--- src/rtl/regfile_dump_reader_pkg.sv ---
// Shared types and constants for the register-file dump reader.
package regfile_dump_reader_pkg;

  localparam int unsigned REG_IDX_W = 5;
  localparam int unsigned NREGS     = 32;

  typedef enum logic [1:0] {
    StIdle    = 2'd0,
    StFetch   = 2'd1,
    StPresent = 2'd2,
    StDone    = 2'd3
  } dump_state_e;

  // Next register index, wrapping from the top of the register file back to 0.
  function automatic logic [REG_IDX_W-1:0] next_idx(input logic [REG_IDX_W-1:0] idx,
                                                    input logic [REG_IDX_W-1:0] idx_max);
    return (idx == idx_max) ? '0 : idx + 1'b1;
  endfunction

endpackage

--- src/rtl/regfile_dump_ptr.sv ---
// Wrapping register-index walker: loads a [first, last] range, steps one index at a time,
// and flags when the current index is the inclusive end of the range.
module regfile_dump_ptr
  import regfile_dump_reader_pkg::*;
#(
  parameter int unsigned NREGS = 32
) (
  input  logic                 clk,
  input  logic                 reset,
  input  logic                 load_i,
  input  logic [REG_IDX_W-1:0] first_i,
  input  logic [REG_IDX_W-1:0] last_i,
  input  logic                 inc_i,
  output logic [REG_IDX_W-1:0] ptr_o,
  output logic                 at_last_o
);

  localparam logic [REG_IDX_W-1:0] IdxMax = REG_IDX_W'(NREGS - 1);

  logic [REG_IDX_W-1:0] ptr_q, ptr_d;
  logic [REG_IDX_W-1:0] last_q, last_d;

  always_comb begin
    ptr_d  = ptr_q;
    last_d = last_q;
    if (load_i) begin
      ptr_d  = first_i;
      last_d = last_i;
    end else if (inc_i) begin
      ptr_d = next_idx(ptr_q, IdxMax);
    end
  end

  always_ff @(posedge clk) begin
    if (reset) begin
      ptr_q  <= '0;
      last_q <= '0;
    end else begin
      ptr_q  <= ptr_d;
      last_q <= last_d;
    end
  end

  assign ptr_o     = ptr_q;
  assign at_last_o = (ptr_q == last_q);

endmodule

--- src/rtl/regfile_dump_reader.sv ---
// Read-side dump initiator: walks a latched register range through one register-file read
// port and streams each captured word, tagged with its index, on a valid/ready interface.
module regfile_dump_reader
  import regfile_dump_reader_pkg::*;
#(
  parameter int unsigned N         = 32,
  parameter int unsigned NREGS     = 32,
  parameter bit          SKIP_ZERO = 1'b0
) (
  input  logic                 clk,
  input  logic                 reset,
  input  logic                 start_i,
  input  logic [REG_IDX_W-1:0] first_reg_i,
  input  logic [REG_IDX_W-1:0] last_reg_i,
  output logic [REG_IDX_W-1:0] Read_Register_o,
  input  logic [N-1:0]         Read_Data_i,
  output logic                 dump_valid_o,
  input  logic                 dump_ready_i,
  output logic [N-1:0]         dump_data_o,
  output logic [REG_IDX_W-1:0] dump_addr_o,
  output logic                 busy_o,
  output logic                 done_o
);

  dump_state_e state_q, state_d;

  logic [REG_IDX_W-1:0] ptr;
  logic                 at_last;
  logic                 ptr_load;
  logic                 ptr_inc;
  logic                 capture;
  logic                 skip_cur;
  logic                 handshake;

  logic                 valid_q, valid_d;
  logic [N-1:0]         data_q, data_d;
  logic [REG_IDX_W-1:0] addr_q, addr_d;

  regfile_dump_ptr #(
    .NREGS(NREGS)
  ) u_ptr (
    .clk      (clk),
    .reset    (reset),
    .load_i   (ptr_load),
    .first_i  (first_reg_i),
    .last_i   (last_reg_i),
    .inc_i    (ptr_inc),
    .ptr_o    (ptr),
    .at_last_o(at_last)
  );

  assign skip_cur  = SKIP_ZERO && (ptr == '0);
  // valid_q is only ever set in PRESENT, so ready is ignored everywhere else.
  assign handshake = valid_q && dump_ready_i;

  always_ff @(posedge clk) begin
    if (reset) begin
      state_q <= StIdle;
    end else begin
      state_q <= state_d;
    end
  end

  always_comb begin
    state_d = state_q;
    case (state_q)
      StIdle: begin
        if (start_i) state_d = StFetch;
      end
      StFetch: begin
        if (!skip_cur) begin
          state_d = StPresent;
        end else if (at_last) begin
          state_d = StDone;
        end
      end
      StPresent: begin
        if (handshake) state_d = at_last ? StDone : StFetch;
      end
      StDone: begin
        state_d = StIdle;
      end
      default: begin
        state_d = StIdle;
      end
    endcase
  end

  always_comb begin
    ptr_load = 1'b0;
    ptr_inc  = 1'b0;
    capture  = 1'b0;
    case (state_q)
      StIdle:    ptr_load = start_i;
      StFetch: begin
        capture = !skip_cur;
        ptr_inc = skip_cur && !at_last;
      end
      StPresent: ptr_inc = handshake && !at_last;
      default: ;
    endcase
  end

  assign busy_o = (state_q != StIdle);
  assign done_o = (state_q == StDone);

  always_comb begin
    valid_d = valid_q;
    data_d  = data_q;
    addr_d  = addr_q;
    if (capture) begin
      valid_d = 1'b1;
      data_d  = Read_Data_i;
      addr_d  = ptr;
    end else if (handshake) begin
      valid_d = 1'b0;
    end
  end

  always_ff @(posedge clk) begin
    if (reset) begin
      valid_q <= 1'b0;
      data_q  <= '0;
      addr_q  <= '0;
    end else begin
      valid_q <= valid_d;
      data_q  <= data_d;
      addr_q  <= addr_d;
    end
  end

  // The read address is the registered walk pointer, so the port never glitches.
  assign Read_Register_o = ptr;
  assign dump_valid_o    = valid_q;
  assign dump_data_o     = data_q;
  assign dump_addr_o     = addr_q;

  a_hold_until_accept: assert property (@(posedge clk) disable iff (reset)
    valid_q && !dump_ready_i |=> valid_q && $stable(data_q) && $stable(addr_q));

  a_valid_only_in_present: assert property (@(posedge clk) disable iff (reset)
    valid_q |-> state_q == StPresent);

endmodule
--- config.mk ---
export PLATFORM = ihp-sg13g2
export DESIGN_NAME = regfile_dump_reader
export DESIGN_NICKNAME = d
export VERILOG_FILES = /design/src/rtl/regfile_dump_reader_pkg.sv /design/src/rtl/regfile_dump_ptr.sv /design/src/rtl/regfile_dump_reader.sv
export SDC_FILE = /design/constraint.sdc
export NUM_CORES = 1
export LEC_CHECK = 0
export BUFFER_PORTS_ARGS = -buffer_cell sg13g2_buf_4
export CAP_MARGIN = 15
export CORE_MARGIN = 20
export CORE_UTILIZATION = 54
export DETAILED_ROUTE_END_ITERATION = 12
export PLACE_DENSITY = 0.87
export SYNTH_ARGS = -nofsm -noshare
export SYNTH_HDL_FRONTEND = slang
export SYNTH_SLANG_ARGS = --single-unit
--- constraint.sdc ---
create_clock -name clk -period 2.35 [get_ports clk]
set_clock_uncertainty 0.05 [all_clocks]
set_input_delay 0.47 -clock clk [delete_from_list [all_inputs] [get_ports clk]]
set_output_delay 0.47 -clock clk [all_outputs]
set_load 0.01 [all_outputs]
# Word-level counts from Yosys, hierarchy flattened
# Index checks and enable logic that the tools add are counted.
# totals
ff_bits,50
inputBits,46
elab_cells,34
# op_classes
n_addsub,1
n_eq_ne,7
muxes,12
reduce_logical,8
# op_table
operator,count
$mux W5,3
$pmux W2 S4,1
$mux W2,3
$reduce_bool A2 Y1,3
$add A5 B1 Y5 const B,1
$eq A5 B5 Y1,1
$eq A5 B5 Y1 const B,1
$mux W1,5
$eq A2 B2 Y1 const B,2
$ne A2 B2 Y1 const B,2
$eq A2 B1 Y1 const B,1
$logic_and A1 B1 Y1,2
$logic_not A2 Y1,1
$reduce_and A2 Y1,1
$logic_not A1 Y1,1

# Longest topological paths before layout
# Gate-level depths: netlist (run 1).
# depth
word_depth,6
mapped_depth,6
mapped_depth_nobuf,5

# Hierarchy
# Synthesis (run 1) repeated with hierarchy kept, for this count alone.
# hier_totals
cells_unflattened,243
hier_area_um2,4242.0
# by_module_without_submodules
mod,n_inst,cells_per_inst,area_per_inst_um2,seq_area_each_um2
regfile_dump_reader,1,182,3260.5,1959.6
regfile_dump_ptr,1,61,981.6,489.9

# Least setup slack after synthesis (run 1)
# Ideal clock, no wire load.
# synth_timing
path_type,input -> register
start,in dump_ready_i
end,reg u_ptr.ptr_q[4] (netlist: u_ptr.ptr_o[4])
setup_time_ns,0.123
arrival_time_ns,1.009
required_ns,2.177
path_slack_ns,1.168
cell_stages,5
n_path_buf,0
cell_sequence,nand2_1 -> nor4_1 -> o21ai_1 -> xor2_1 -> a21oi_1
# synth_via
elab_chain_len,4
# synth_lines
item,line,rtl
from (decl),regfile_dump_reader.sv:18,"input logic dump_ready_i,"
$logic_and A1 B1 Y1,regfile_dump_reader.sv:54,assign handshake = valid_q && dump_ready_i;
$logic_and A1 B1 Y1,regfile_dump_reader.sv:99,StPresent: ptr_inc = handshake && !at_last;
$mux W1,regfile_dump_reader.sv:93,case (state_q)
$reduce_bool A2 Y1 (no source line),-,
to (signal assigned),regfile_dump_ptr.sv:39,ptr_q <= ptr_d;
to (decl),regfile_dump_ptr.sv:20,"logic [REG_IDX_W-1:0] ptr_q, ptr_d;"
# No other way between the ends.
# A chain may end at the register's enable or synchronous reset.

# Final worst setup path (run 1)
# layout_timing
start,reg u_ptr.ptr_q[3] (netlist: u_ptr.ptr_o[3])
end,reg u_ptr.ptr_q[2] (netlist: u_ptr.ptr_o[2])
# layout_via
elab_chain_len,5
# layout_lines
item,line,rtl
$eq A5 B5 Y1,regfile_dump_ptr.sv:45,assign at_last_o = (ptr_q == last_q);
$logic_not A1 Y1,regfile_dump_reader.sv:99,
$logic_and A1 B1 Y1,regfile_dump_reader.sv:99,
$mux W1,regfile_dump_reader.sv:93,
$reduce_bool A2 Y1 (no source line),-,
# Several ways; a longest one is shown, not always the timed one. The select of a mux whose other input is x is not followed.

==> impl_metrics.json, run 1 <==
{
  "status": "completed",
  "fmax_mhz": 775,
  "numCtsBuffers": 9,
  "fin_ws_ps": 1060,
  "start_kind": "register",
  "synth_cells": 246,
  "grt_use_total_pct": 7.73,
  "syn2layout_area_growth_pct": 45.1,
  "grt-ovfl-total": 0,
  "leakagePower_nw": 123,
  "clk_pin_slew_ps": 50,
  "rows": 22,
  "min_path_type": "reg2reg",
  "drive_gt1_share_pct": 24.6,
  "cts_resized": 0,
  "drt_first_pass_iters": 4,
  "final.setup.tns_ps": 0,
  "rsz0062_at_grt": "false",
  "vias": 2009,
  "antenna_left": 0,
  "hold_violations": 0,
  "clockBufferDepth": 2,
  "powerDensity_mw_per_mm2": 298,
  "ios": 91,
  "via_per_inst": 5.00,
  "n_tap_cell": 0,
  "insertion_delay_ps": 230,
  "grt_pass1_wl_mm": 13.6,
  "final_core_util_pct": 82.4,
  "cap_violations": 0,
  "synth.avg_cell_area_um2": 16.6,
  "synth_cell_types": 18,
  "die_y_um": 127,
  "drt-total-wl_mm": 8.85,
  "place_inst": 387,
  "core_mm2": 0.00719,
  "clockRootBuffer": "buf_4",
  "h-tree-depth": 3,
  "seq_area_frac_synth_pct": 60.0,
  "grt_max_degree": 9,
  "fin_crit_sh_pct": 54.9,
  "cts_setup_buffers": 0,
  "endpoint_kind": "register",
  "antenna_found_initial": 0,
  "synth-seq-cells": 50,
  "cp_max_fo": 6,
  "vdd_drop_max_mv": 2.87,
  "drv_fanout": 0,
  "stdcell_count": 402,
  "die_w_um": 127,
  "cts.sinks": 50,
  "slew_violations": 0,
  "first_global_vias": 2041,
  "pre_cts_slack_ps": 1010,
  "post-dp-hpwl_mm": 7.28,
  "portBuffers": 90,
  "gp_congestion": 0.518,
  "drtIter0Drc": 113,
  "n_fill_cell": 291,
  "worst_pin_slew_ps": 322,
  "cts_tree": "built",
  "max_slew_margin_pct": 87.2,
  "crit_required_ps": 2400,
  "dieArea_mm2": 0.0161,
  "yosysTopAreaCellShare_pct": 60.0,
  "synth_area_mm2": 0.00408,
  "wl_per_cell_um": 22.0,
  "synthTopCellsByArea": "dfrbpq_1 (60%), nand2_1 (15%), a21oi_1 (11%)",
  "drcViolationCount": 0,
  "yosysTopAreaCell": "dfrbpq_1",
  "critPathKind": "reg2reg",
  "fin_nets": 444,
  "power_w": 0.00176,
  "finalSetupViolations": 0,
  "start_util_pct": 56.8,
  "holdBufCountCts": 0,
  "post-route-min-period_ps": 1290,
  "critPathArrivalTime_ps": 1340,
  "antenna_cells": 0,
  "yosysWarnings": 1
}
[Yosys cell counts]
library cell / n
nand2b_1: 3
inv_1: 6
nor3_1: 3
mux2_1: 1
buf_1: 15
xor2_1: 4
a21oi_1: 49
nand4_1: 1
nor4_1: 2
and2_1: 1
nand2_1: 87
xnor2_1: 6
nor2b_1: 1
dfrbpq_1: 50
o21ai_1: 11
nor2_1: 3
tiehi: 1
or2_1: 2
[power breakdown]
group	internal [W]	switching (W)	total (W)
Sequential	0.00121	0.0000232	0.00123
Combinational	0.000105	0.0000978	0.000203
Clock	0.000149	0.000183	0.000332
[state kept, by name (all words and copies together), names as in the netlist]
register,count
dump_data_o,32
dump_addr_o,5
u_ptr.last_q,5
u_ptr.ptr_o,5
state_q,2
dump_valid_o,1
[path summary, 6_finish.rpt]
kind | from | to | slack [ps] | depth (start not counted)
setup / recovery | u_ptr.ptr_o[3]$_SDFFE_PP0P_ | u_ptr.ptr_o[2]$_SDFFE_PP0P_ | 1060 | 5
hold / removal | dump_data_o[20]$_SDFFE_PP0P_ | dump_data_o[20]$_SDFFE_PP0P_ | 250 | 2
setup reg to reg | u_ptr.ptr_o[3]$_SDFFE_PP0P_ | u_ptr.ptr_o[2]$_SDFFE_PP0P_ | 1060 | 5
hold reg to reg | dump_data_o[20]$_SDFFE_PP0P_ | dump_data_o[20]$_SDFFE_PP0P_ | 250 | 2
[worst max-delay path: stages, from the launching register on]
cell,delay [ps]
dfrbpq_1,260
xnor2_1,130
nand4_1,310
o21ai_1,200
xnor2_1,130
a21oi_1,80
[metal layers]
| layer | vias to the layer above | routed length (um) | global-route usage (%) |
|---|---|---|---|
| Metal5 | - | 38 | 0 |
| Metal4 | 2 | 257 | 0 |
| Metal3 | 42 | 3370 | 10.3 |
| Metal2 | 864 | 5190 | 22.2 |
| Metal1 | 1101 | - | - |
[cell usage in the layout, fill, tap and decap left out, drive strengths merged, types with 4 or more instances in the layout]
cell      n
o21ai    11
a21oi    49
tiehi    50
xnor2     6
buf     116
xor2      4
nand2    87
dfrbpq   50
inv      12
[final cells by class]
cell class	count	area [um2]	area share, %
tie	50	363	6.13
inverter	6	32.7	0.551
sequential	50	2450	41.4
clock inverter	6	32.7	0.551
multi-input combinational	174	1480	25.1
clock buffer	9	131	2.21
timing repair buffer	107	1430	24.1
[stage by stage]
stage / instance area (um2) / hold WS, ps
4_1_cts: 5920 / 254
6_report: 5920 / 253
5_1_grt: 5920 / 268
3_5_place_dp: 5760 / 241
2_1_floorplan: 4440 / 228
3_3_place_gp: 5760 / 235
[cell families after synthesis]
logic type / after synthesis / synth area share (%)
buffers and inverters: 21 / 3.47
and+or+nand+nor: 103 / 19.0
AOI/OAI and AO/OA: 60 / 13.3
xor gates and xnor gates: 10 / 3.56
muxes: 1 / 0.444
other: 1 / 0.178
DFF: 50 / 60.0
(Power assumes the default switching activity.)
==> inputs of run 2 (changes only) <==
Settings changed: CORE_UTILIZATION 54 to 50, PLACE_DENSITY 0.87 to 0.81.
Clock period 2.35 ns to 1.3 ns, I/O delays scaled along.
==> impl_metrics.json, run 2 (synthesis gave the netlist of run 1 again) <==
{
  "antenna_left": 0,
  "die_w_um": 130,
  "vdd_drop_max_mv": 3.81,
  "start_util_pct": 52.3,
  "cts_resized": 0,
  "rsz0062_at_grt": "false",
  "cp_max_fo": 5,
  "layout_commonest_cell": "buf_4",
  "final.setup.tns_ps": 0,
  "antenna_found_initial": 0,
  "rows": 23,
  "cts_setup_buffers": 0,
  "cap_violations": 0,
  "via_per_inst": 5.01,
  "drtIter0Drc": 118,
  "first_global_vias": 2127,
  "powerDensity_mw_per_mm2": 532,
  "gp_congestion": 0.553,
  "start_kind": "register",
  "crit_required_ps": 1340,
  "clk_pin_slew_ps": 50,
  "critPathKind": "reg2reg",
  "leakagePower_nw": 152,
  "endpoint_kind": "register",
  "syn2layout_area_growth_pct": 47.5,
  "drv_fanout": 0,
  "grt_max_degree": 9,
  "slew_violations": 0,
  "min_path_type": "in2reg",
  "clockRootBuffer": "buf_4",
  "drt_first_pass_iters": 4,
  "drcViolationCount": 0,
  "h-tree-depth": 3,
  "cts.sinks": 50,
  "fin_crit_sh_pct": 92.2,
  "wl_per_cell_um": 22.1,
  "grt_use_total_pct": 7.47,
  "finalSetupViolations": 0,
  "grt_pass1_wl_mm": 14.2,
  "post-dp-hpwl_mm": 7.69,
  "drt-total-wl_mm": 9.14,
  "mostFrequentLayoutCells": "buf_4 (100), nand2_1 (87), dfrbpq_1 (50), tiehi (50), a21oi_1 (49)",
  "drive_gt1_share_pct": 24.6,
  "critPathArrivalTime_ps": 1240,
  "portBuffers": 90,
  "use_metal2_pct": 20.9,
  "grt.busiest_layer": "Metal2",
  "clockBufferDepth": 2,
  "numCtsBuffers": 9,
  "ios": 91,
  "max_slew_margin_pct": 92.3,
  "use_metal3_pct": 10.4,
  "cts_tree": "built",
  "holdBufCountCts": 0,
  "core_mm2": 0.00780,
  "fin_nets": 456,
  "n_fill_cell": 353,
  "use_metal4_pct": 0,
  "antenna_cells": 0,
  "insertion_delay_ps": 220,
  "stdcell_count": 414,
  "grt-ovfl-total": 0,
  "largest_reg_flops": 32,
  "vias": 2076,
  "status": "completed",
  "n_tap_cell": 0,
  "post-route-min-period_ps": 1200,
  "die_y_um": 130,
  "place_inst": 398,
  "dieArea_mm2": 0.0170,
  "fmax_mhz": 834,
  "hold_violations": 0,
  "worst_pin_slew_ps": 194
}
[run 2: cell count changes in the layout (fill, tap and decap cells not counted)]
cell | before | now
buf_1 | 17 | 26
buf_2 | 0 | 2
buf_4 | 99 | 100
[run 2: layer usage]
metal | routed length, um | vias to the layer above
Metal5 | 0 | -
Metal4 | 308 | 0
Metal3 | 3640 | 41
Metal2 | 5190 | 911
Metal1 | - | 1124
[run 2: area by class of cell]
cell class                 instances  area (um2)  share of cell area (%)
multi-input combinational        174        1480                    24.7
clock inverter                     6        32.7                   0.542
timing repair buffer             119        1530                    25.4
sequential                        50        2450                    40.7
tie                               50         363                    6.03
clock buffer                       9         131                    2.17
inverter                           6        32.7                   0.542
[run 2: report_power, final]
part           internal [W]  switching [W]
clock              0.000269       0.000326
combinational      0.000204       0.000184
sequential          0.00218      0.0000375
total               0.00265       0.000548
[run 2: path summary, 6_finish.rpt]
check / start / to / slack (ps) / cells past startpoint
worst max-delay path: u_ptr.ptr_o[0]$_SDFFE_PP0P_ / u_ptr.ptr_o[3]$_SDFFE_PP0P_ / 100 / 6
worst min-delay path: reset / dump_data_o[6]$_SDFFE_PP0P_ / 140 / 2
worst max register to register: u_ptr.ptr_o[0]$_SDFFE_PP0P_ / u_ptr.ptr_o[3]$_SDFFE_PP0P_ / 100 / 6
worst min register to register: dump_data_o[8]$_SDFFE_PP0P_ / dump_data_o[8]$_SDFFE_PP0P_ / 250 / 2
[run 2: metrics by stage]
step           instance area, um2  worst slack (ps)  total power [W]  util [%]  hold WS (ps)
6_report                     6020               101          0.00320      77.1           142
5_1_grt                      6020              27.5          0.00333      77.1           124
4_1_cts                      6010              63.0          0.00322      77.0           133
3_5_place_dp                 5850              99.0          0.00263      74.9           242
3_3_place_gp                 5850               131          0.00262      74.9           238
2_1_floorplan                4440               193          0.00240         -           228
[run 2: worst max-delay path, cell delays in order, from the launching register on]
cell and delay [ps]:
dfrbpq_1 250, xnor2_1 120, nand4_1 180, buf_2 140
o21ai_1 110, xor2_1 130, a21oi_1 90
==> inputs of run 3 (changes only) <==
Settings changed: CORE_UTILIZATION 50 to 45, PLACE_DENSITY 0.81 to 0.77.
Clock period 1.3 ns to 1.1 ns, I/O delays scaled along.
==> impl_metrics.json, run 3 (synthesis gave the netlist of run 1 again) <==
{
  "drv_fanout": 0,
  "timing.hold.ws_ps": 91.0,
  "h-tree-depth": 3,
  "die_w_um": 135,
  "min_path_type": "in2reg",
  "post-dp-hpwl_mm": 7.56,
  "first_global_vias": 2061,
  "worstPathCellList": "xnor2_1 -> nand4_1 -> buf_2 -> o21ai_1 -> xor2_1 -> a21oi_1",
  "via_per_inst": 4.76,
  "rsz0062_at_grt": "true",
  "power_w": 0.00380,
  "antenna_cells": 0,
  "drtIter0Drc": 101,
  "powerDensity_mw_per_mm2": 626,
  "cts.sinks": 50,
  "fin_crit_sh_pct": 93.8,
  "start_kind": "register",
  "endpoint_kind": "register",
  "leakagePower_nw": 198,
  "holdPathStages": 2,
  "syn2layout_area_growth_pct": 48.7,
  "r2r_cells": 6,
  "grt_use_total_pct": 6.86,
  "crit_family": "XOR/XNOR gates",
  "max_slew_margin_pct": 90.7,
  "antenna_left": 0,
  "core_mm2": 0.00862,
  "critPathKind": "reg2reg",
  "finalSetupViolations": 0,
  "final_area_mm2": 0.00607,
  "clk_pin_slew_ps": 50,
  "post-route-min-period_ps": 1030,
  "grt_max_degree": 9,
  "hold_violations": 0,
  "layout_commonest_cell": "buf_4",
  "final.setup.tns_ps": 0,
  "insertion_delay_ps": 230,
  "drive_gt1_share_pct": 28.4,
  "status": "completed",
  "critPathArrivalTime_ps": 1100,
  "rows": 24,
  "grt_pass1_wl_mm": 13.7,
  "worst-path-stages": 6,
  "crit_required_ps": 1170,
  "worst_pin_slew_ps": 233,
  "cap_violations": 0,
  "clockBufferDepth": 2,
  "ios": 91,
  "antenna_found_initial": 0,
  "vias": 1976,
  "cp_max_fo": 6,
  "drt_first_pass_iters": 4,
  "clockRootBuffer": "buf_4",
  "cts_tree": "built",
  "dpl_cell_area_mm2": 0.00588,
  "largest_reg_flops": 32,
  "fin_nets": 457,
  "n_tap_cell": 0,
  "drcViolationCount": 0,
  "cp_num_buf_inv": 1,
  "pre_cts_slack_ps": -4.64,
  "die_y_um": 135,
  "numCtsBuffers": 9,
  "dieArea_mm2": 0.0183,
  "vdd_drop_max_mv": 21.4,
  "drt-total-wl_mm": 8.96,
  "fmax_mhz": 969,
  "start_util_pct": 47.3,
  "fin_ws_ps": 68.1,
  "grt-ovfl-total": 0,
  "slew_violations": 0,
  "mostFrequentLayoutCells": "buf_4 (100), nand2_1 (86), tiehi (50), a21oi_1 (49), dfrbpq_1 (47)",
  "cp_slowest_cell": "dfrbpq_1",
  "portBuffers": 90,
  "gp_congestion": 0.502,
  "wl_per_cell_um": 21.6,
  "slowest_delay_ps": 200
}
[run 3: power breakdown]
group,internal (W),switching [W]
combinational,0.000248,0.000224
clock,0.000318,0.000395
sequential,0.00258,0.0000376
total,0.00314,0.000657
[run 3: worst reg2reg max path: stages (launching register included)]
cell      delay [ps]
dfrbpq_1         200
xnor2_1           90
nand4_1          130
buf_2            130
o21ai_1          130
xor2_1           130
a21oi_1           70
[run 3: final timing paths]
check / start / to / slack [ps]
min: reset / u_ptr.last_q[1]$_SDFFE_PP0P_ / 90
min reg2reg: dump_data_o[13]$_SDFFE_PP0P_ / dump_data_o[13]$_SDFFE_PP0P_ / 250
max reg2reg: u_ptr.last_q[2]$_SDFFE_PP0P_ / u_ptr.ptr_o[1]$_SDFFE_PP0P_ / 70
max: u_ptr.last_q[2]$_SDFFE_PP0P_ / u_ptr.ptr_o[1]$_SDFFE_PP0P_ / 70
[run 3: per-stage QoR]
stage | std cells | util (%)
after detailed placement | 400 | 68.1
after global routing | 415 | 70.4
final | 415 | 70.4
after global placement | 400 | 68.1
after CTS | 415 | 70.0
after floorplan | 295 | -
[run 3: routing by layer]
| layer | share of wire [%] | GRT usage (%) | vias up | routed length (um) |
|---|---|---|---|---|
| Metal4 | 1.5 | 0 | 0 | 130 |
| Metal1 | - | - | 1121 | - |
| Metal3 | 38 | 9.55 | 15 | 3420 |
| Metal2 | 60 | 19.1 | 840 | 5410 |
| Metal5 | 0 | 0 | - | 0 |
[run 3: final cells by class]
type / count / area (um2)
clock inverters: 6 / 32.7
multi-input cells: 174 / 1510
clock buffers: 9 / 131
inverters: 6 / 32.7
fillers: 432 / 2550
tie cells: 50 / 363
repair buffers: 120 / 1550
flip-flops and latches: 50 / 2450
[run 3: repair_timing]
item / in CTS / in global routing
setup buffers: 0 / 0
setup endpoints to repair: 0 / 13
gates resized for setup: 0 / 10
hold buffers: 0 / 0
